File: config.mk
export PLATFORM = ihp-sg13g2
export DESIGN_NAME = mips_mem_arbiter_flat
export DESIGN_NICKNAME = d
export VERILOG_FILES = /design/src/rtl/mips_mem_arbiter_pkg.sv /design/src/rtl/mips_mem_arbiter_if.sv /design/src/rtl/mips_rr_arb2.sv /design/src/rtl/mips_mem_arbiter.sv /design/src/flat_wrapper.sv
export SDC_FILE = /design/constraint.sdc
export NUM_CORES = 1
export LEC_CHECK = 0
export BUFFER_PORTS_ARGS = -buffer_cell sg13g2_buf_2
export CAP_MARGIN = 0
export CORE_MARGIN = 20
export CORE_UTILIZATION = 49
export DETAILED_ROUTE_END_ITERATION = 12
export PLACE_DENSITY = 0.85
export SKIP_CTS_REPAIR_TIMING = 1
export SLEW_MARGIN = 20
export SYNTH_ARGS = -nofsm -noshare
export SYNTH_HDL_FRONTEND = slang
export SYNTH_HIERARCHICAL = 1
export SYNTH_SLANG_ARGS = --single-unit
File: constraint.sdc
create_clock -name clk -period 1.1 [get_ports clk]
set_input_delay 0.11 -clock clk [delete_from_list [all_inputs] [get_ports clk]]
set_output_delay 0.11 -clock clk [all_outputs]
set_load 0.01 [all_outputs]
File: src/rtl/mips_mem_arbiter_pkg.sv
// Shared types and constants for the MIPS data-memory arbiter.
package mips_mem_pkg;

  typedef enum logic [1:0] {
    IDLE   = 2'd0,
    ACCESS = 2'd1,
    RESP   = 2'd2
  } state_e;

  localparam logic [1:0] SZ_WORD = 2'b00;
  localparam logic [1:0] SZ_HALF = 2'b01;
  localparam logic [1:0] SZ_BYTE = 2'b10;
  localparam logic [1:0] SZ_RSVD = 2'b11;

  localparam logic PORT_IF = 1'b0;
  localparam logic PORT_DM = 1'b1;

endpackage

File: src/rtl/mips_mem_arbiter_if.sv
// Fetch, load/store and memory-side signal bundle for mips_mem_arbiter.
interface mips_mem_arbiter_if #(
  parameter int unsigned ADDR_W = 32,
  parameter int unsigned DATA_W = 32
);
  logic              if_req;
  logic [ADDR_W-1:0] if_addr;
  logic              if_gnt;
  logic              if_done;
  logic [DATA_W-1:0] if_rdata;

  logic              dm_req;
  logic              dm_we;
  logic [1:0]        dm_size;
  logic [ADDR_W-1:0] dm_addr;
  logic [DATA_W-1:0] dm_wdata;
  logic              dm_gnt;
  logic              dm_done;
  logic [DATA_W-1:0] dm_rdata;
  logic              dm_err;

  logic [ADDR_W-1:0] mem_address;
  logic [DATA_W-1:0] mem_write_data;
  logic [1:0]        mem_store_ctrl;
  logic              mem_read;
  logic              mem_write;
  logic [DATA_W-1:0] mem_read_data;

  modport slave (
    input  if_req, if_addr, dm_req, dm_we, dm_size, dm_addr, dm_wdata, mem_read_data,
    output if_gnt, if_done, if_rdata, dm_gnt, dm_done, dm_rdata, dm_err,
           mem_address, mem_write_data, mem_store_ctrl, mem_read, mem_write
  );

  modport master (
    output if_req, if_addr, dm_req, dm_we, dm_size, dm_addr, dm_wdata, mem_read_data,
    input  if_gnt, if_done, if_rdata, dm_gnt, dm_done, dm_rdata, dm_err,
           mem_address, mem_write_data, mem_store_ctrl, mem_read, mem_write
  );
endinterface

File: src/rtl/mips_rr_arb2.sv
// Two-way picker: round-robin by default, fixed data-port priority when
// MIPS_MEM_ARB_DATA_PRIO_EN is defined.
module mips_rr_arb2
  import mips_mem_pkg::*;
(
  input  logic clk,
  input  logic rst_n,
  input  logic req_if,
  input  logic req_dm,
  input  logic upd,
  output logic valid_c,
  output logic pick_c
);

`ifdef MIPS_MEM_ARB_DATA_PRIO_EN
  logic unused_arb;
  assign unused_arb = ^{clk, rst_n, upd};

  always_comb begin
    valid_c = req_if | req_dm;
    pick_c  = req_dm ? PORT_DM : PORT_IF;
  end
`else
  logic last_q;

  // Most recent winner; reset to fetch so the data port wins first.
  always_ff @(posedge clk or negedge rst_n) begin
    if (!rst_n)   last_q <= PORT_IF;
    else if (upd) last_q <= pick_c;
  end

  always_comb begin
    valid_c = req_if | req_dm;
    if (req_if && req_dm) pick_c = (last_q == PORT_IF) ? PORT_DM : PORT_IF;
    else                  pick_c = req_dm ? PORT_DM : PORT_IF;
  end
`endif

endmodule

File: src/rtl/mips_mem_arbiter.sv
// Arbiter/sequencer sharing the single-ported data memory between fetch and
// load/store ports. Priority mode selected by MIPS_MEM_ARB_DATA_PRIO_EN.
module mips_mem_arbiter
  import mips_mem_pkg::*;
#(
  parameter int unsigned ADDR_W = 32,
  parameter int unsigned DATA_W = 32
) (
  input logic          clk,
  input logic          rst_n,
  mips_mem_arbiter_if.slave bus
);

  localparam logic [1:0] S_IDLE   = 2'(IDLE);
  localparam logic [1:0] S_ACCESS = 2'(ACCESS);
  localparam logic [1:0] S_RESP   = 2'(RESP);

  logic [1:0]        state_q, state_d;
  logic              port_q, port_d;
  logic              we_q, we_d;
  logic [1:0]        size_q, size_d;
  logic              if_gnt_q, if_gnt_d, dm_gnt_q, dm_gnt_d;
  logic              if_done_q, if_done_d, dm_done_q, dm_done_d;
  logic              dm_err_q, dm_err_d;
  logic [DATA_W-1:0] if_rdata_q, if_rdata_d, dm_rdata_q, dm_rdata_d;
  logic [ADDR_W-1:0] addr_q, addr_d;
  logic [DATA_W-1:0] wdata_q, wdata_d;
  logic [1:0]        ctrl_q, ctrl_d;
  logic              rd_q, rd_d, wr_q, wr_d;
  logic              arb_valid_c, arb_pick_c, arb_upd_c;

  mips_rr_arb2 u_arb (
    .clk     (clk),
    .rst_n   (rst_n),
    .req_if  (bus.if_req),
    .req_dm  (bus.dm_req),
    .upd     (arb_upd_c),
    .valid_c (arb_valid_c),
    .pick_c  (arb_pick_c)
  );

  always_ff @(posedge clk or negedge rst_n) begin
    if (!rst_n) begin
      state_q    <= S_IDLE;
      port_q     <= PORT_IF;
      we_q       <= 1'b0;
      size_q     <= SZ_WORD;
      if_gnt_q   <= 1'b0;
      dm_gnt_q   <= 1'b0;
      if_done_q  <= 1'b0;
      dm_done_q  <= 1'b0;
      dm_err_q   <= 1'b0;
      if_rdata_q <= '0;
      dm_rdata_q <= '0;
      addr_q     <= '0;
      wdata_q    <= '0;
      ctrl_q     <= SZ_WORD;
      rd_q       <= 1'b0;
      wr_q       <= 1'b0;
    end else begin
      state_q    <= state_d;
      port_q     <= port_d;
      we_q       <= we_d;
      size_q     <= size_d;
      if_gnt_q   <= if_gnt_d;
      dm_gnt_q   <= dm_gnt_d;
      if_done_q  <= if_done_d;
      dm_done_q  <= dm_done_d;
      dm_err_q   <= dm_err_d;
      if_rdata_q <= if_rdata_d;
      dm_rdata_q <= dm_rdata_d;
      addr_q     <= addr_d;
      wdata_q    <= wdata_d;
      ctrl_q     <= ctrl_d;
      rd_q       <= rd_d;
      wr_q       <= wr_d;
    end
  end

  // Next state plus next registered outputs; pulses default low each cycle.
  always_comb begin
    state_d    = state_q;
    port_d     = port_q;
    we_d       = we_q;
    size_d     = size_q;
    if_gnt_d   = 1'b0;
    dm_gnt_d   = 1'b0;
    if_done_d  = 1'b0;
    dm_done_d  = 1'b0;
    dm_err_d   = 1'b0;
    if_rdata_d = if_rdata_q;
    dm_rdata_d = dm_rdata_q;
    addr_d     = addr_q;
    wdata_d    = wdata_q;
    ctrl_d     = SZ_WORD;
    rd_d       = 1'b0;
    wr_d       = 1'b0;
    arb_upd_c  = 1'b0;

    case (state_q)
      S_IDLE, S_RESP: begin
        if (arb_valid_c) begin
          state_d   = S_ACCESS;
          arb_upd_c = 1'b1;
          port_d    = arb_pick_c;
          if (arb_pick_c == PORT_DM) begin
            dm_gnt_d = 1'b1;
            addr_d   = bus.dm_addr;
            wdata_d  = bus.dm_wdata;
            we_d     = bus.dm_we;
            size_d   = bus.dm_size;
            if (!bus.dm_we) begin
              rd_d = 1'b1;
            end else if (bus.dm_size != SZ_RSVD) begin
              wr_d   = 1'b1;
              ctrl_d = bus.dm_size;
            end
          end else begin
            if_gnt_d = 1'b1;
            addr_d   = bus.if_addr;
            we_d     = 1'b0;
            size_d   = SZ_WORD;
            rd_d     = 1'b1;
          end
        end else begin
          state_d = S_IDLE;
        end
      end
      S_ACCESS: begin
        state_d = S_RESP;
        if (port_q == PORT_DM) begin
          dm_done_d = 1'b1;
          dm_err_d  = we_q && (size_q == SZ_RSVD);
          if (!we_q) dm_rdata_d = bus.mem_read_data;
        end else begin
          if_done_d  = 1'b1;
          if_rdata_d = bus.mem_read_data;
        end
      end
      default: state_d = S_IDLE;
    endcase
  end

  assign bus.if_gnt         = if_gnt_q;
  assign bus.if_done        = if_done_q;
  assign bus.if_rdata       = if_rdata_q;
  assign bus.dm_gnt         = dm_gnt_q;
  assign bus.dm_done        = dm_done_q;
  assign bus.dm_rdata       = dm_rdata_q;
  assign bus.dm_err         = dm_err_q;
  assign bus.mem_address    = addr_q;
  assign bus.mem_write_data = wdata_q;
  assign bus.mem_store_ctrl = ctrl_q;
  assign bus.mem_read       = rd_q;
  assign bus.mem_write      = wr_q;

endmodule

File: src/flat_wrapper.sv
// flat-port wrapper written by rule: the top's interface ports become plain ports
module mips_mem_arbiter_flat import mips_mem_pkg::*;
#(
  parameter int unsigned ADDR_W = 32,
  parameter int unsigned DATA_W = 32
)
  (clk, rst_n, bus_if_req, bus_if_addr, bus_dm_req, bus_dm_we, bus_dm_size, bus_dm_addr, bus_dm_wdata, bus_mem_read_data, bus_if_gnt, bus_if_done, bus_if_rdata, bus_dm_gnt, bus_dm_done, bus_dm_rdata, bus_dm_err, bus_mem_address, bus_mem_write_data, bus_mem_store_ctrl, bus_mem_read, bus_mem_write);
  mips_mem_arbiter_if #(.ADDR_W(ADDR_W), .DATA_W(DATA_W)) bus_i ();
  input logic clk;
  input logic rst_n;
  input wire logic [$bits(bus_i.if_req)-1:0] bus_if_req;
  input wire logic [$bits(bus_i.if_addr)-1:0] bus_if_addr;
  input wire logic [$bits(bus_i.dm_req)-1:0] bus_dm_req;
  input wire logic [$bits(bus_i.dm_we)-1:0] bus_dm_we;
  input wire logic [$bits(bus_i.dm_size)-1:0] bus_dm_size;
  input wire logic [$bits(bus_i.dm_addr)-1:0] bus_dm_addr;
  input wire logic [$bits(bus_i.dm_wdata)-1:0] bus_dm_wdata;
  input wire logic [$bits(bus_i.mem_read_data)-1:0] bus_mem_read_data;
  output wire logic [$bits(bus_i.if_gnt)-1:0] bus_if_gnt;
  output wire logic [$bits(bus_i.if_done)-1:0] bus_if_done;
  output wire logic [$bits(bus_i.if_rdata)-1:0] bus_if_rdata;
  output wire logic [$bits(bus_i.dm_gnt)-1:0] bus_dm_gnt;
  output wire logic [$bits(bus_i.dm_done)-1:0] bus_dm_done;
  output wire logic [$bits(bus_i.dm_rdata)-1:0] bus_dm_rdata;
  output wire logic [$bits(bus_i.dm_err)-1:0] bus_dm_err;
  output wire logic [$bits(bus_i.mem_address)-1:0] bus_mem_address;
  output wire logic [$bits(bus_i.mem_write_data)-1:0] bus_mem_write_data;
  output wire logic [$bits(bus_i.mem_store_ctrl)-1:0] bus_mem_store_ctrl;
  output wire logic [$bits(bus_i.mem_read)-1:0] bus_mem_read;
  output wire logic [$bits(bus_i.mem_write)-1:0] bus_mem_write;
  assign bus_i.if_req = bus_if_req;
  assign bus_i.if_addr = bus_if_addr;
  assign bus_i.dm_req = bus_dm_req;
  assign bus_i.dm_we = bus_dm_we;
  assign bus_i.dm_size = bus_dm_size;
  assign bus_i.dm_addr = bus_dm_addr;
  assign bus_i.dm_wdata = bus_dm_wdata;
  assign bus_i.mem_read_data = bus_mem_read_data;
  assign bus_if_gnt = bus_i.if_gnt;
  assign bus_if_done = bus_i.if_done;
  assign bus_if_rdata = bus_i.if_rdata;
  assign bus_dm_gnt = bus_i.dm_gnt;
  assign bus_dm_done = bus_i.dm_done;
  assign bus_dm_rdata = bus_i.dm_rdata;
  assign bus_dm_err = bus_i.dm_err;
  assign bus_mem_address = bus_i.mem_address;
  assign bus_mem_write_data = bus_i.mem_write_data;
  assign bus_mem_store_ctrl = bus_i.mem_store_ctrl;
  assign bus_mem_read = bus_i.mem_read;
  assign bus_mem_write = bus_i.mem_write;
  mips_mem_arbiter #(.ADDR_W(ADDR_W), .DATA_W(DATA_W)) u_core (.clk(clk), .rst_n(rst_n), .bus(bus_i));
endmodule
File: ihp-sg13g2_excerpts/config.mk
# Some lines of ihp-sg13g2/config.mk
# A value set with ?= is a default, which the design's own settings replace.
export DONT_USE_CELLS += \
sg13g2_lgcp_1 \
sg13g2_sighold \
sg13g2_slgcp_1 \
sg13g2_dfrbp_2
export IO_PLACER_V ?= Metal2
export IO_PLACER_H ?= Metal3
export MIN_ROUTING_LAYER    ?= Metal2
export MAX_ROUTING_LAYER    ?= Metal5
File: ihp-sg13g2_excerpts/tech.lef
# Some lines of ihp-sg13g2/lef/sg13g2_tech.lef
LAYER Metal1
  TYPE ROUTING ;
  DIRECTION HORIZONTAL ;
  PITCH 0.42 ;
  WIDTH 0.16 ;
END Metal1
LAYER Metal2
  TYPE ROUTING ;
  DIRECTION VERTICAL ;
  PITCH 0.48 ;
  WIDTH 0.20 ;
END Metal2
LAYER Metal3
  TYPE ROUTING ;
  DIRECTION HORIZONTAL ;
  PITCH 0.42 ;
  WIDTH 0.20 ;
END Metal3
LAYER Metal4
  TYPE ROUTING ;
  DIRECTION VERTICAL ;
  PITCH 0.48 ;
  WIDTH 0.20 ;
END Metal4
LAYER Metal5
  TYPE ROUTING ;
  DIRECTION HORIZONTAL ;
  PITCH 0.42 ;
  WIDTH 0.20 ;
END Metal5
# Some lines of ihp-sg13g2/lef/sg13g2_stdcell.lef
SITE CoreSite
  CLASS CORE ;
  SIZE 0.48 BY 3.78 ;
END CoreSite
File: ihp-sg13g2_excerpts/setRC.tcl
# Some lines of ihp-sg13g2/setRC.tcl
# Resistance in kohm and capacitance in pF, per um of wire. Final timing uses extracted values instead.
set_layer_rc -layer Metal2 -resistance 2.53519E-03 -capacitance 1.69121E-04
set_layer_rc -layer Metal3 -resistance 1.54329E-03 -capacitance 1.82832E-04
set_layer_rc -layer Metal4 -resistance 6.31424E-04 -capacitance 1.66454E-04
set_layer_rc -layer Metal5 -resistance 6.84051E-04 -capacitance 8.57431E-05
set_wire_rc -signal -resistance 2.07259E-03 -capacitance 1.73072E-04
set_wire_rc -clock -resistance 2.48603E-03 -capacitance 1.44812E-04
File: ihp-sg13g2_excerpts/cells.lib
/* Excerpt of the cell library that the flow read, with its values unchanged. Cells: for some kinds
   of gate, the type with the most total area after synthesis of the first run. It also covers part
   of the worst setup path after layout of the first run. Some of that path's arcs have their delay
   table, with only the index points near the path's slews and loads. Where several tables fit an
   arc's edges, the slowest sets its delay; tables that set no delay on this path are left out.
   Further tables are examples, with their first few index points only. Other cells, attributes and
   tables are omitted. */
/* ihp-sg13g2/lib/sg13g2_stdcell_typ_1p20V_25C.lib */
library (sg13g2_stdcell_typ_1p20V_25C) {
  delay_model : table_lookup;
  capacitive_load_unit (1,pf);
  leakage_power_unit : "1pW";
  time_unit : "1ns";
  voltage_unit : "1V";
  input_threshold_pct_fall : 50;
  input_threshold_pct_rise : 50;
  nom_temperature : 25;
  nom_voltage : 1.2;
  output_threshold_pct_fall : 50;
  output_threshold_pct_rise : 50;
  slew_lower_threshold_pct_fall : 20;
  slew_lower_threshold_pct_rise : 20;
  slew_upper_threshold_pct_fall : 80;
  slew_upper_threshold_pct_rise : 80;
  operating_conditions (sg13g2_stdcell_typ_1p20V_25C) {
    process : 1;
    temperature : 25;
    voltage : 1.2;
  }
  power_lut_template (POWER_7x7ds1) {
    variable_1 : input_transition_time;
    variable_2 : total_output_net_capacitance;
  }
  lu_table_template (TIMING_DELAY_7x7ds1) {
    variable_1 : input_net_transition;
    variable_2 : total_output_net_capacitance;
  }
  power_lut_template (passive_POWER_7x1ds1) {
    variable_1 : input_transition_time;
  }
  cell (sg13g2_a21oi_1) {
    area : 9.072;
    pin (Y) {
      direction : "output";
      function : "!((A1*A2)+B1)";
      timing () {
        related_pin : "B1";
        timing_sense : negative_unate;
        timing_type : combinational;
        when : "(A1 * !A2)";
        cell_rise (TIMING_DELAY_7x7ds1) {
          index_1 ("0.0186, 0.0966");
          index_2 ("0.001, 0.0234");
          values ( \
            "0.0442518, 0.177882", \
            "0.0714742, 0.213119" \
          );
        }
      }
    }
    pin (A1) {
      direction : "input";
      capacitance : 0.00301392;
      rise_capacitance : 0.00298592;
      fall_capacitance : 0.00304192;
    }
    pin (A2) {
      direction : "input";
      capacitance : 0.00304949;
      rise_capacitance : 0.00309582;
      fall_capacitance : 0.00300316;
    }
    pin (B1) {
      direction : "input";
      capacitance : 0.00287829;
      rise_capacitance : 0.0029488;
      fall_capacitance : 0.00280779;
    }
  }
  cell (sg13g2_and2_1) {
    area : 9.072;
    pin (X) {
      direction : "output";
      function : "(A*B)";
      timing () {
        related_pin : "B";
        timing_sense : positive_unate;
        timing_type : combinational;
        cell_fall (TIMING_DELAY_7x7ds1) {
          index_1 ("0.0186, 0.0966, 0.174");
          index_2 ("0.001, 0.0234");
          values ( \
            "0.0614448, 0.117965", \
            "0.0973659, 0.155017", \
            "0.120862, 0.179861" \
          );
        }
      }
    }
    pin (A) {
      direction : "input";
      capacitance : 0.00254256;
      rise_capacitance : 0.00254437;
      fall_capacitance : 0.00254074;
    }
    pin (B) {
      direction : "input";
      capacitance : 0.00253612;
      rise_capacitance : 0.0025895;
      fall_capacitance : 0.00248274;
    }
  }
  cell (sg13g2_buf_1) {
    area : 7.2576;
    pin (X) {
      direction : "output";
      function : "A";
      timing () {
        related_pin : "A";
        timing_sense : positive_unate;
        timing_type : combinational;
        cell_rise (TIMING_DELAY_7x7ds1) {
          index_1 ("0.0186, 0.0966, 0.174");
          index_2 ("0.001, 0.0234, 0.039");
          values ( \
            "0.0497009, 0.115315, 0.158891", \
            "0.0829743, 0.149228, 0.192875", \
            "0.103788, 0.170779, 0.214343" \
          );
        }
      }
    }
    pin (A) {
      direction : "input";
      capacitance : 0.00226339;
      rise_capacitance : 0.00229273;
      fall_capacitance : 0.00223405;
    }
  }
  cell (sg13g2_dfrbpq_1) {
    area : 48.9888;
    cell_leakage_power : 510.516;
    pin (Q) {
      direction : "output";
      function : "IQ";
      timing () {
        related_pin : "CLK";
        timing_sense : non_unate;
        timing_type : rising_edge;
        cell_fall (TIMING_DELAY_7x7ds1) {
          index_1 ("0.0186, 0.0966");
          index_2 ("0.001, 0.0234, 0.039");
          values ( \
            "0.154285, 0.209118, 0.243731", \
            "0.191894, 0.246853, 0.281603" \
          );
        }
      }
    }
    pin (CLK) {
      direction : "input";
      capacitance : 0.00276968;
      rise_capacitance : 0.00296935;
      fall_capacitance : 0.00253673;
      internal_power () {
        rise_power (passive_POWER_7x1ds1) {
          index_1 ("0.0186, 0.0966");
          values ( \
            "0.0110468, 0.0106605" \
          );
        }
      }
    }
    pin (D) {
      direction : "input";
      capacitance : 0.00141962;
      rise_capacitance : 0.00140953;
      fall_capacitance : 0.00142972;
    }
    pin (RESET_B) {
      direction : "input";
      capacitance : 0.00508666;
      rise_capacitance : 0.00509659;
      fall_capacitance : 0.00507838;
    }
    ff (IQ,IQN) {
      clear : "RESET_B'";
      clocked_on : "CLK";
      next_state : "D";
    }
  }
  cell (sg13g2_mux2_1) {
    area : 18.144;
    cell_leakage_power : 246.339;
    pin (X) {
      direction : "output";
      function : "(!S*A0)+(S*A1)";
      internal_power () {
        related_pin : "S";
        rise_power (POWER_7x7ds1) {
          index_1 ("0.0186, 0.0966, 0.174");
          index_2 ("0.001, 0.0234");
          values ( \
            "0.00907677, 0.00945737", \
            "0.00898543, 0.00934673", \
            "0.00895423, 0.00924473" \
          );
        }
      }
    }
    pin (A0) {
      direction : "input";
      capacitance : 0.00278055;
      rise_capacitance : 0.00282301;
      fall_capacitance : 0.00273808;
    }
    pin (A1) {
      direction : "input";
      capacitance : 0.00288461;
      rise_capacitance : 0.0029269;
      fall_capacitance : 0.00284232;
    }
    pin (S) {
      direction : "input";
      capacitance : 0.00505031;
      rise_capacitance : 0.00509659;
      fall_capacitance : 0.00500403;
    }
  }
  cell (sg13g2_nor2b_1) {
    area : 9.072;
    pin (Y) {
      direction : "output";
      function : "!(A+!B_N)";
      timing () {
        related_pin : "A";
        timing_sense : negative_unate;
        timing_type : combinational;
        cell_fall (TIMING_DELAY_7x7ds1) {
          index_1 ("0.0186, 0.0966");
          index_2 ("0.001, 0.0234");
          values ( \
            "0.0218649, 0.0737125", \
            "0.0430792, 0.119788" \
          );
        }
      }
    }
    pin (A) {
      direction : "input";
      capacitance : 0.00292348;
      rise_capacitance : 0.00299738;
      fall_capacitance : 0.00284958;
    }
    pin (B_N) {
      direction : "input";
      capacitance : 0.00226593;
      rise_capacitance : 0.00229613;
      fall_capacitance : 0.00223574;
    }
  }
  cell (sg13g2_o21ai_1) {
    area : 9.072;
    cell_leakage_power : 126.64;
    pin (Y) {
      direction : "output";
      function : "!((A1+A2)*B1)";
      timing () {
        related_pin : "A2";
        timing_sense : negative_unate;
        timing_type : combinational;
        cell_fall (TIMING_DELAY_7x7ds1) {
          index_1 ("0.0186, 0.0966, 0.174");
          index_2 ("0.001, 0.0234");
          values ( \
            "0.0393224, 0.133673", \
            "0.0625656, 0.168741", \
            "0.0752713, 0.197652" \
          );
        }
      }
    }
    pin (A1) {
      direction : "input";
      capacitance : 0.00337155;
      rise_capacitance : 0.00346418;
      fall_capacitance : 0.00327892;
    }
    pin (A2) {
      direction : "input";
      capacitance : 0.0033406;
      rise_capacitance : 0.00352754;
      fall_capacitance : 0.00315366;
    }
    pin (B1) {
      direction : "input";
      capacitance : 0.00320963;
      rise_capacitance : 0.00329962;
      fall_capacitance : 0.00311964;
    }
  }
}
### Word level (Yosys, flattened, before mapping)

Index checks and enable logic that the tools add are counted.
Widths: inputs -> output; s select.

| cells by class | value |
|---|---|
| eq/ne operators | 4 |
| bitwise logic cells | 3 |
| reductions and logical operators | 8 |
| mux-type cells | 36 |

Operators with widths:

| kind | number |
|---|---|
| $mux 32 | 1 |
| $mux 1 | 28 |
| $mux 2 | 6 |
| $reduce_and 3->1 | 2 |
| $eq 2x2->1 const B | 2 |
| $pmux 2 s2 | 1 |
| $reduce_and 2->1 | 2 |
| $eq 2x1->1 const B | 1 |
| $logic_and 1x1->1 | 2 |
| $logic_not 2->1 | 1 |
| $ne 2x2->1 const B | 1 |
| $not 1->1 | 2 |
| $reduce_or 2->1 | 1 |
| $or 1x1->1 | 1 |

| word-level totals | value |
|---|---|
| input bits | 135 |
| flip-flop bits (word level) | 144 |
| logic and storage cells | 68 |
| output and inout port bits | 137 |

### Depth between registers and ports, before layout

Gate-level depths: netlist of the first run.

| logic depth | value |
|---|---|
| word-level depth | 6 |
| mapped depth | 7 |
| gate-level depth less buffers | 5 |

### Modules after synthesis

Netlist of the first run, hierarchy kept.

By module, submodules not included:

| module | times used | sequential area each (µm²) | cells an instance | area each (µm²) |
|---|---|---|---|---|
| mips_mem_arbiter | 1 | 7005.4 | 421 | 10452.8 |
| mips_rr_arb2 | 1 | 49.0 | 7 | 101.6 |

### Worst setup path before layout of the first run

Ideal clock, no wire load.

| timing | value |
|---|---|
| kind | register -> register |
| start point | reg u_core.u_arb.last_q |
| end point | reg u_core.addr_q[24], in the netlist u_core/bus.mem_address[24] |
| buffers on the path | 3 |
| data arrival time | 786 ps |
| library setup time | 128 ps |
| period minus slack after synthesis | 915 ps |
| cell stages (with the launch flop) | 8 |
| path slack | 185 ps |
| required time | 972 ps |
| path through | dfrbpq_1 > and2_1 > nor2b_1 > buf_1 > buf_2 > buf_2 > a21oi_1 > o21ai_1 |

| between the ends | value |
|---|---|
| longest elaborated chain between the ends | 3 |

Ends and longest elaborated chain:

| what | RTL line | text |
|---|---|---|
| from (decl) | mips_rr_arb2.sv:24 | `logic last_q;` |
| from (signal assigned) | mips_rr_arb2.sv:29 | `else if (upd) last_q <= pick_c;` |
| $mux 1 (2 in series) | mips_rr_arb2.sv:34 | `if (req_if && req_dm) pick_c = (last_q == PORT_IF) ? PORT_DM : PORT_IF;` |
| via u_core.arb_pick_c | mips_mem_arbiter.sv:30 | `logic arb_valid_c, arb_pick_c, arb_upd_c;` |
| $mux 32 | mips_mem_arbiter.sv:106 | `if (arb_pick_c == PORT_DM) begin` |
| to (signal assigned) | mips_mem_arbiter.sv:72 | `addr_q <= addr_d;` |
| to (decl) | mips_mem_arbiter.sv:26 | `logic [ADDR_W-1:0] addr_q, addr_d;` |

The timed path passes the listed nets, and every way through them passes these cells.
A chain may end at the register's enable or synchronous reset.

### Worst setup path after layout of the first run

| timing | value |
|---|---|
| start point | reg u_core.u_arb.last_q |
| end point | reg u_core.addr_q[1], in the netlist u_core/bus.mem_address[1] |

Same word-level chain as after synthesis.

### Use of the excerpt's cells after synthesis of the first run

Instances and area:

| cell | number | area (µm²) |
|---|---|---|
| dfrbpq_1 | 144 | 7054.4 |
| mux2_1 | 96 | 1741.8 |
| o21ai_1 | 37 | 335.7 |
| a21oi_1 | 34 | 308.4 |
| nor2b_1 | 33 | 299.4 |
| buf_1 | 11 | 79.8 |
| and2_1 | 3 | 27.2 |
| other types (15) | 70 | 707.6 |
| total | 428 | 10554.4 |

### Slew, load and delay along the final worst setup path of the first run

With extracted wires. A load is pins plus wire; the timer also models wire resistance, so a delay can differ from the table's value at that load.

| launch | value |
|---|---|
| kind | register -> register |
| launch clock arrival | 0.3538 ns |

Arcs:

| cell | pins | transitions | input wire delay (ns) | input transition (ns) | load capacitance (pF) | arc delay (ns) |
|---|---|---|---|---|---|---|
| dfrbpq_1 | CLK to Q | rise to fall | 0.0000 | 0.0244 | 0.0087 | 0.1758 |
| and2_1 | B to X | fall to fall | 0.0001 | 0.0355 | 0.0081 | 0.0872 |
| nor2b_1 | A to Y | fall to rise | 0.0001 | 0.0352 | 0.0123 | 0.1084 |
| buf_1 | A to X | rise to rise | 0.0001 | 0.1175 | 0.0304 | 0.1740 |
| buf_2 | A to X | rise to rise | 0.0009 | 0.1298 | 0.0402 | 0.1648 |
| nor2b_1 | A to Y | rise to fall | 0.0011 | 0.0923 | 0.0089 | 0.0685 |
| a21oi_1 | B1 to Y | fall to rise | 0.0002 | 0.0471 | 0.0095 | 0.1058 |
| o21ai_1 | A2 to Y | rise to fall | 0.0002 | 0.1042 | 0.0020 | 0.0684 |

| end of the path | value |
|---|---|
| data arrival time | 1.3093 ns |
| required time | 1.3400 ns |
| path slack | 0.0307 ns |

==> summary.md, run 1 <==
| Metric | Value |
|---|---|
| Post-synthesis compound-gate area fraction | 6.10% |
| Mux cell area share after synthesis | 16.5% |
| Num CTS Buffers | 49 |
| CTS Buffer Depth | 3 |
| R2r endpoint | u_core/bus.mem_address[1]$_DFFE_PN0P_ |
| Netlist cell types | 22 |
| Top post-synthesis cells by area | dfrbpq_1, mux2_1, o21ai_1, a21oi_1, nor2b_1 |
| Number of detailed-route iterations in the first pass | 5 |
| Critical Path, Cell by Cell | and2_1, nor2b_1, buf_1, buf_2, nor2b_1, a21oi_1, o21ai_1 |
| Synth top area share | 66.8% |
| Worst-margin pin slew | 0.284 ns |
| Initial antenna violation count | 0 |
| Routed Wire Length | 32.0 mm |
| Tot GR Track Use | 9.54% |
| Fraction of layout cells with a size suffix above 1 | 39.2% |
| Final hold slack | -0.0220 ns |
| Die span in y | 187 um |
| Tcrit/Tclk final | 97.2% |
| CP max-delay cell | dfrbpq_1 |
| Layout area overhead | 56.6% |
| Yosys reg bits | 144 |
| CP bufs+invs | 2 |
| Simple-gate portion of the synthesized area | 6.62% |
| Ys Warns | 5 |
| Final setup vio count | 0 |
| CTS tree | done |
| Cell mode on critical path | nor2b_1 |
| First-pass GRT wire length | 36.8 mm |
| Hold path depth | 3 |
| Largest net degree at the start of global routing | 17 |
| Largest delay share family, worst path | buffers and inverters |
| Sequential area share after synthesis | 66.8% |
| LEAKAGE | 471 nW |
| PortBufs | 271 |
| DR vias/cell | 6.04 |
| Worst clock skew | 0.0205 ns |
| Global route overflow | 0 |
| Die W | 187 um |
| Worst r2r path cells | 7 |
| Wirelength per Cell | 35.4 um |
| Max-fanout violation count | 1 |
| WHS Endpoint | u_core/bus.mem_address[19]$_DFFE_PN0P_ |
| Number of DRC markers in iteration 0 | 338 |
| Clock root buffer master | buf_8 |
| Minimum clock period | 1.07 ns |
| Antenna Nets Post-Route | 0 |
| IR drop worst, VDD | 0.0178 V |
| Net Count, Synth | 563 |
| Diode count | 0 |
| I/O pin cnt | 272 |
| Core Region | 0.0210 mm2 |
| Worst EP required | 1.34 ns |
| P per Cell Area | 1220 mW/mm2 |
| CP arrival | 1.31 ns |
| Final Hold Vio Count | 4 |
| Critical Path End Type | flop |
| Slew margin rel. | 88.7% |
| CP max FO | 8 |
| Die area | 0.0349 mm2 |
| Place WS | 0.0299 ns |
| Commonest cells after routing, fill and taps aside | buf_2, dfrbpq_1, mux2_1 |
| Dpl hpwl | 20.5 mm |
| Clock slew at reported path FFs | 0.02 ns |
| Final Max Tran Viols | 0 |
| Status | finished with violations |
| Combinational family with the most area after synthesis | multiplexers |
| Worst setup SP type | flop |
| Crit path kind | flop to flop |
| H-tree levels | 5 |
| Fin worst setup slack | 0.0307 ns |
| Max Clock Freq | 0.935 GHz |
| Via total after detailed routing | 5,464 |
| Xor and xnor area share after synthesis | 0% |
| RePlAce Congestion | 0.605 |
| Failing checks | hold timing, fanout limit |
| Post-route DRC | 0 |
| Vias in the first global route | 4,903 |
| Worst R2R Start | u_core/u_arb/last_q$_DFFE_PN0P_ |
| R2R setup slack | 0.03 ns |
| Final nets | 1,025 |
| Initial Util | 50.2% |
| Taps Inserted | 0 |
| Synth Cell Area | 0.0106 mm2 |
| Commonest non-fill, non-tap cell in the layout | buf_2 |
| Max cap viols | 0 |
| Gate Count Post-Synth | 428 |
| Critical Path Max Stage Delay | 0.18 ns |
| Synth area leader | dfrbpq_1 |
| Hold crit path type | primary input to flop |
| Row count | 38 |
| Syn avg cell area | 24.7 um2 |
| Clk sinks | 144 |
| Tot Pwr | 20.2 mW |
| Clk Latency, worst-skew pair | 0.37 ns |
| Worst hold start | bus_dm_addr[19] |
| Layout fillers | 719 |
## worst max-delay path by stage
| stage | startpoint | to | cells past startpoint |
|---|---|---|---|
| floorplan | u_core/u_arb/last_q$_DFFE_PN0P_ | u_core/bus.mem_address[24]$_DFFE_PN0P_ | 7 |
| global placement | bus_if_req | u_core/bus.mem_write_data[29]$_DFFE_PN0P_ | 8 |
| detailed placement | bus_dm_req | u_core/bus.mem_write_data[25]$_DFFE_PN0P_ | 8 |
| CTS | u_core/u_arb/last_q$_DFFE_PN0P_ | u_core/bus.mem_address[4]$_DFFE_PN0P_ | 7 |
| global route | u_core/u_arb/last_q$_DFFE_PN0P_ | u_core/bus.mem_address[1]$_DFFE_PN0P_ | 7 |
| finish | u_core/u_arb/last_q$_DFFE_PN0P_ | u_core/bus.mem_address[1]$_DFFE_PN0P_ | 7 |
## report_power, final
group	total, mW	switching [mW]	internal (mW)
Combinational	3.86	1.76	2.10
Sequential	9.99	0.685	9.31
Clock	6.32	1.97	4.35
## synth_stat cells, drive strengths merged
master and number:
mux2 96, nand2 34, and4 1, dfrbpq 144, nand3 3, nor2 1, nor2b 34, and2 3
nand2b 2, and3 1, nor3 2, a21oi 34, or2 1, o21ai 37, buf 27, inv 8
## sequential cells by signal, summed over array words and instances (netlist names), 2 cells and up
signal and count:
u_core/bus.dm_rdata 32, u_core/bus.if_rdata 32, u_core/bus.mem_address 32, u_core/bus.mem_store_ctrl 2, u_core/bus.mem_write_data 32, u_core/size_q 2
u_core/state_q 2
## final cells by class
type | count | area, um2 | area share (%)
clock buffer | 49 | 1500 | 9.10
inverter | 8 | 49.0 | 0.296
multi-input combinational | 249 | 3080 | 18.7
sequential | 144 | 7050 | 42.7
clock inverter | 16 | 87.1 | 0.527
timing repair buffer | 438 | 4750 | 28.7
## metrics by stage
| stage | setup TNS [ns] | cells | utilization (%) | cell area [um2] |
|---|---|---|---|---|
| floorplan | 0 | 428 | - | 10600 |
| global placement | 0 | 743 | 63.6 | 13400 |
| detailed placement | 0 | 743 | 63.6 | 13400 |
| CTS | 0 | 808 | 71.2 | 15000 |
| global route | -0.0296 | 904 | 78.6 | 16500 |
| finish | 0 | 904 | 78.6 | 16500 |
## worst reg2reg max path, stage delays in order, from the launching register on
cell and delay, ns:
dfrbpq_1 0.18, and2_1 0.09, nor2b_1 0.11, buf_1 0.17, buf_2 0.17, nor2b_1 0.07, a21oi_1 0.11, o21ai_1 0.07
## logic make-up after synthesis
| group | Yosys count |
|---|---|
| AO/OA/AOI/OAI | 71 |
| AND/OR/NAND/NOR | 82 |
| buffers and inverters | 35 |
| multiplexers | 96 |
| flip-flops | 144 |
## metal layers
layer	global-route usage, %	routed length, um	vias to the layer above
Metal3	14.8	12500	224
Metal2	24.4	17800	2705
Metal5	0	1	-
Metal1	-	-	2533
Metal4	0	1690	2
Power figures use the tool's default switching activity.
==> inputs of run 2 (changes only) <==
ABC_AREA = 1   (was default)
CORE_UTILIZATION = 50   (was 49)
==> run 2 against run 1 <==
- the run ends with hold timing, fanout limit, setup timing unresolved
- power barely moved
- worst setup slack got worse by 0.11 ns
- synthesized cell count rose by 65%
- via count rose by 29%
- critical path depth rose by 2
- non-clock buffer count rose by 26
- register-to-register slack got worse by 0.08 ns
- critical path type is now primary input to flop
- highest routed layer unchanged
==> summary.md, run 2 <==
| Metric | Value |
|---|---|
| Antenna Nets Post-Route | 0 |
| Synth Cell Area | 0.0115 mm2 |
| Worst-margin pin slew | 0.246 ns |
| Primary FF master, synth | dfrbpq_1 |
| Metal2 wire length | 18.3 mm |
| Net Count, Synth | 840 |
| Die area | 0.0368 mm2 |
| Vias in the first global route | 6,026 |
| Final hold slack | -0.00487 ns |
| Largest net degree at the start of global routing | 17 |
| Dpl hpwl | 22.3 mm |
| Layout area overhead | 51.6% |
| Tot Pwr | 20.2 mW |
| Crit path kind | primary input to flop |
| Sequential area share after synthesis | 61.2% |
| Num CTS Buffers | 49 |
| IR drop worst, VDD | 0.0141 V |
| Number of detailed-route iterations in the first pass | 5 |
| First-pass GRT wire length | 42.7 mm |
| Worst setup SP type | primary input |
| H-tree levels | 5 |
| Syn avg cell area | 16.4 um2 |
| Critical Path, Cell by Cell | dlygate4sd3_1, buf_2, inv_1, a21oi_1, nor2b_2, buf_4, buf_2, nand2_1, o21ai_1 |
| Initial Util | 51.6% |
| Final Max Tran Viols | 0 |
| Core Region | 0.0224 mm2 |
| Minimum clock period | 1.18 ns |
| Clk Latency, worst-skew pair | 0.37 ns |
| Post-route DRC | 0 |
| Failing checks | hold timing, fanout limit, setup timing |
| Clock slew at reported path FFs | 0.02 ns |
| Setup TNS | -0.675 ns |
| Worst clock skew | 0.00662 ns |
| Wirelength per Cell | 30.6 um |
| Synth area leader | dfrbpq_1 |
| CP arrival | 1.40 ns |
| Cell mode on critical path | buf_2 |
| Max Clock Freq | 0.851 GHz |
| CP max-delay cell | dlygate4sd3_1 |
| Critical Path Max Stage Delay | 0.37 ns |
| Metal3 wire length | 15.2 mm |
| Die span in y | 192 um |
| Max-fanout violation count | 1 |
| PortBufs | 271 |
| LEAKAGE | 497 nW |
| Synth top area share | 61.2% |
| Commonest non-fill, non-tap cell in the layout | buf_2 |
| I/O pin cnt | 272 |
| Status | finished with violations |
| Top post-synthesis cells by area | dfrbpq_1, nand2_1, o21ai_1, inv_1, nand4_1 |
| Largest delay share family, worst path | buffers and inverters |
| Yosys reg bits | 144 |
| RePlAce Congestion | 0.619 |
| Fraction of layout cells with a size suffix above 1 | 31.3% |
| Commonest cells after routing, fill and taps aside | buf_2, nand2_1, dfrbpq_1 |
| Initial antenna violation count | 0 |
| Row count | 39 |
| Final Hold Vio Count | 3 |
| Netlist cell types | 20 |
| Layout fillers | 772 |
| Final std cells w/o fill | 1,189 |
| Die W | 192 um |
| Ys Warns | 5 |
| Final nets | 1,310 |
| Max layer used | Metal5 |
| Worst EP required | 1.33 ns |
| Post-Place Cells | 1,029 |
| RSZ-0062 raised after global routing | true |
| Critical Path End Type | flop |
| Final setup vio count | 22 |
| Taps Inserted | 0 |
| DR vias/cell | 5.91 |
| Number of DRC markers in iteration 0 | 729 |
| Clock root buffer master | buf_8 |
| Global route overflow | 0 |
| CP max FO | 8 |
| CTS Buffer Depth | 3 |
| CP bufs+invs | 5 |
| Routed Wire Length | 36.4 mm |
| P per Cell Area | 1150 mW/mm2 |
| Commonest cells in the netlist | nand2_1, dfrbpq_1, inv_1 |
| Routed wl Metal4 | 2.89 mm |
| Tot GR Track Use | 10.3% |
| Fin worst setup slack | -0.0754 ns |
| Tcrit/Tclk final | 107% |
| Diode count | 0 |
| Via total after detailed routing | 7,026 |
| Slew margin rel. | 90.2% |
| Clk sinks | 144 |
| Hold crit path type | primary input to flop |
| Gate Count Post-Synth | 705 |
| CTS tree | done |
| Max cap viols | 0 |
| Count leader, synth | nand2_1 |
[run 2: cell types whose count changed in the layout (fill, tap and decap cells not counted), moves of 31 or more]
cell and change:
nand4_1 +32, mux2_1 -96, o21ai_1 +62, inv_1 +95
nand2_1 +217, a21oi_1 -31, nor2b_1 -31
[run 2: final timing paths]
path                                                  from                                        end  slack [ns]  cells past startpoint
max reg2reg                u_core/u_arb/last_q$_DFFE_PN0P_  u_core/bus.mem_write_data[27]$_DFFE_PN0P_       -0.05                      6
max                                             bus_dm_req  u_core/bus.mem_write_data[27]$_DFFE_PN0P_       -0.08                      9
min                                         bus_dm_addr[9]      u_core/bus.mem_address[9]$_DFFE_PN0P_      -0.005                      5
min in group asynchronous                            rst_n  u_core/bus.mem_write_data[26]$_DFFE_PN0P_        0.05                      1
max in group asynchronous                            rst_n              u_core/bus.mem_read$_DFF_PN0_        0.61                      4
min reg2reg                    u_core/state_q[1]$_DFF_PN0_               u_core/bus.dm_done$_DFF_PN0_        0.27                      1
[run 2: layout make-up]
cell class              count  area, um2  area share [%]
clock inverters            16       87.1           0.498
flip-flops and latches    144       7050            40.3
repair buffers            464       4900            28.0
inverters                 105        577            3.30
clock buffers              49       1500            8.60
multi-input cells         411       3360            19.2
[run 2: stage by stage]
stage / worst slack, ns / area (um2) / utilization, %
global route: -0.104 / 17500 / 78.2
CTS: 0.0509 / 15900 / 71.2
finish: -0.0754 / 17500 / 78.2
global placement: 0.0957 / 14300 / 64.1
floorplan: 0.253 / 11500 / -
detailed placement: 0.0348 / 14300 / 64.1
[run 2: per-layer routing]
layer,global-route usage [%],vias up
Metal1,-,3266
Metal2,25.1,3314
Metal3,17.1,442
Metal4,0.0244,4
Metal5,0,-
[run 2: worst register-to-register path: stages, from the launching register on]
cell and delay, ns:
dfrbpq_1 0.20, a21oi_1 0.16, nor2b_2 0.20, buf_4 0.15
buf_2 0.14, nand2_1 0.09, o21ai_1 0.07
[run 2: logic make-up after synthesis]
| logic type | Yosys count | share of synthesized area, % |
|---|---|---|
| AO/OA/AOI/OAI | 102 | 8.02 |
| buffers and inverters | 150 | 9.74 |
| flip-flops | 144 | 61.2 |
| AND/OR/NAND/NOR | 309 | 21.1 |
[run 2: report_power, final]
| group | total (mW) | internal, mW | switching, mW |
|---|---|---|---|
| Clock | 6.33 | 4.35 | 1.97 |
| Sequential | 9.95 | 9.30 | 0.651 |
| Combinational | 3.91 | 1.75 | 2.16 |
| Total | 20.2 | 15.4 | 4.78 |
==> inputs of run 3 (changes only) <==
CTS_BUF_LIST = sg13g2_buf_8   (was default)
PLACE_DENSITY = 0.86   (was 0.85)
SYNTH_HIERARCHICAL = default   (was 1)
==> run 3 against run 2 <==
- synthesized area is 5.4% lower
- the flow finishes with violations (fanout limit)
- sequential share of layout area up 3.5 points
- register-to-register slack better by 0.095 ns
- routed wire length fell by 16%
- synthesized cell count decreased by 14%
- core utilization fell by 2.7 points
- first-iteration DRC count decreased by 37%
- worst setup slack better by 0.12 ns
- critical path depth is 4 lower
- count of clock-buffer cells in the layout unchanged
- critical path type is now flop to flop
- flip-flop and latch count shrank 1
==> summary.md, run 3 <==
| Metric | Value |
|---|---|
| Die W | 188 um |
| Worst R2R Start | u_core.state_q[0]$_DFF_PN0_ |
| Die span in y | 188 um |
| Primary FF master, synth | dfrbpq_1 |
| Taps Inserted | 0 |
| GR Layer Usage Metal4 | 0.177% |
| Initial Util | 51.6% |
| Global route overflow | 0 |
| R2r endpoint | u_core.bus.mem_address[5]$_DFFE_PN0P_ |
| Clk Latency, worst-skew pair | 0.30 ns |
| P per Cell Area | 1140 mW/mm2 |
| Tcrit/Tclk final | 95.9% |
| Tot GR Track Use | 10.2% |
| Gate Count Post-Synth | 605 |
| PortBufs | 271 |
| RePlAce Congestion | 0.615 |
| Worst EP required | 1.27 ns |
| GR Util Metal2 | 25.6% |
| Syn avg cell area | 18.0 um2 |
| IR drop worst, VDD | 0.0198 V |
| Synth top area share | 64.2% |
| Final Hold Vio Count | 0 |
| Place WS | 0.109 ns |
| Max cap viols | 0 |
| Worst clock skew | 0.00854 ns |
| Hold crit path type | primary input to flop |
| Net Count, Synth | 740 |
| Commonest cells in the netlist | dfrbpq_1, nand2_1, o21ai_1 |
| Die area | 0.0353 mm2 |
| Worst-margin pin slew | 0.249 ns |
| Number of detailed-route iterations in the first pass | 4 |
| Top post-synthesis cells by area | dfrbpq_1, nand2_1, o21ai_1, nand3_1, inv_1 |
| Via total after detailed routing | 6,105 |
| First-pass GRT wire length | 40.4 mm |
| Max-fanout violation count | 1 |
| Num CTS Buffers | 49 |
| Critical path launch point | u_core.state_q[0]$_DFF_PN0_ |
| Clk sinks | 143 |
| Fraction of layout cells with a size suffix above 1 | 34.2% |
| Synth area leader | dfrbpq_1 |
| Diode count | 0 |
| I/O pin cnt | 272 |
| Row count | 38 |
| Commonest cells after routing, fill and taps aside | buf_2, dfrbpq_1, nand2_1 |
| Antenna Nets Post-Route | 0 |
| CP max FO | 8 |
| Count leader, synth | dfrbpq_1 |
| Post-route DRC | 0 |
| Final Max Tran Viols | 0 |
| DR vias/cell | 5.76 |
| CTS tree | done |
| Worst setup path end | u_core.bus.mem_address[5]$_DFFE_PN0P_ |
| Post-synthesis compound-gate area fraction | 8.39% |
| Crit path kind | flop to flop |
| Number of DRC markers in iteration 0 | 462 |
| Netlist cell types | 17 |
| Combinational family with the most area after synthesis | simple AND/OR/NAND/NOR gates |
| Ys Warns | 1 |
| LEAKAGE | 481 nW |
| Cell area after layout | 0.0160 mm2 |
| Final nets | 1,181 |
| Clock root buffer master | buf_8 |
| GR Util Metal3 | 16.0% |
| Worst setup SP type | flop |
| Max Clock Freq | 0.948 GHz |
| Routed Wire Length | 30.4 mm |
| Status | finished with violations |
| Layout area overhead | 46.4% |
| Final setup vio count | 0 |
| GRT busiest layer | Metal2 |
| CTS Buffer Depth | 3 |
| Sequential area share after synthesis | 64.2% |
| R2R setup slack | 0.05 ns |
| Core Region | 0.0212 mm2 |
| Yosys reg bits | 143 |
| Initial antenna violation count | 0 |
| Critical Path End Type | flop |
| Placed cell areas | 0.0137 mm2 |
| Xor and xnor area share after synthesis | 0% |
| Dpl hpwl | 21.9 mm |
| CP arrival | 1.23 ns |
| H-tree levels | 5 |
| Commonest non-fill, non-tap cell in the layout | buf_2 |
| Largest net degree at the start of global routing | 17 |
| Failing checks | fanout limit |
| Clock slew at reported path FFs | 0.03 ns |
| Synth Cell Area | 0.0109 mm2 |
| Mux cell area share after synthesis | 0% |
| Worst r2r path cells | 5 |
| Slew margin rel. | 90.1% |
| Minimum clock period | 1.05 ns |
| Simple-gate portion of the synthesized area | 18.5% |
| Vias in the first global route | 5,605 |
| Fin worst setup slack | 0.0451 ns |
| Wirelength per Cell | 28.7 um |
[run 3: how the worst min path moves through the flow]
stage	start	endpoint	slack, ns	cells after the start
2_1_floorplan	bus_dm_size[0]	u_core.bus.mem_store_ctrl[0]$_DFF_PN0_	0.20	2
3_3_place_gp	u_core.state_q[1]$_DFF_PN0_	u_core.state_q[1]$_DFF_PN0_	0.26	1
3_5_place_dp	u_core.state_q[1]$_DFF_PN0_	u_core.state_q[1]$_DFF_PN0_	0.26	1
4_1_cts	bus_dm_wdata[25]	u_core.bus.mem_write_data[25]$_DFFE_PN0P_	-0.04	3
5_1_grt	bus_if_addr[11]	u_core.bus.mem_address[11]$_DFFE_PN0P_	-0.01	3
6_report	bus_if_addr[6]	u_core.bus.mem_address[6]$_DFFE_PN0P_	0.003	3
[run 3: per-stage QoR]
| step | utilization [%] | power [mW] | hold WS, ns | std cells | TNS [ns] |
|---|---|---|---|---|---|
| after detailed placement | 64.9 | 13.1 | 0.255 | 933 | 0 |
| final | 75.5 | 18.2 | 0.00337 | 1059 | 0 |
| after floorplan | - | 11.1 | 0.196 | 605 | 0 |
| after global routing | 75.5 | 18.9 | -0.0107 | 1059 | -0.0148 |
| after global placement | 64.9 | 12.9 | 0.257 | 933 | 0 |
| after CTS | 70.7 | 18.0 | -0.0360 | 997 | 0 |
[run 3: layout make-up]
class	instances	area, um2
Clock buffer	49	1160
Clock inverter	15	81.6
Fill cell	821	5190
Inverter	76	419
Multi-Input combinational cell	343	2930
Sequential cell	143	7010
Timing Repair Buffer	433	4380
[run 3: power by group]
group	internal [mW]	switching [mW]	total [mW]
Clock	3.29	1.66	4.96
Combinational	1.62	1.85	3.47
Sequential	9.17	0.594	9.76
[run 3: cells by family after synthesis]
group | Yosys count
simple gates | 242
compound gates | 101
flops | 143
buf+inv | 119
[run 3: metal layers]
layer / up-vias / wire length, um
Metal1: 2993 / -
Metal2: 2858 / 15600
Metal3: 252 / 13000
Metal4: 2 / 1790
Metal5: - / 1
[run 3: worst max-delay path, stage by stage (launching register included)]
cell	delay [ns]
dfrbpq_1	0.20
inv_2	0.04
buf_1	0.18
buf_1	0.22
nand4_1	0.20
nand3_1	0.09
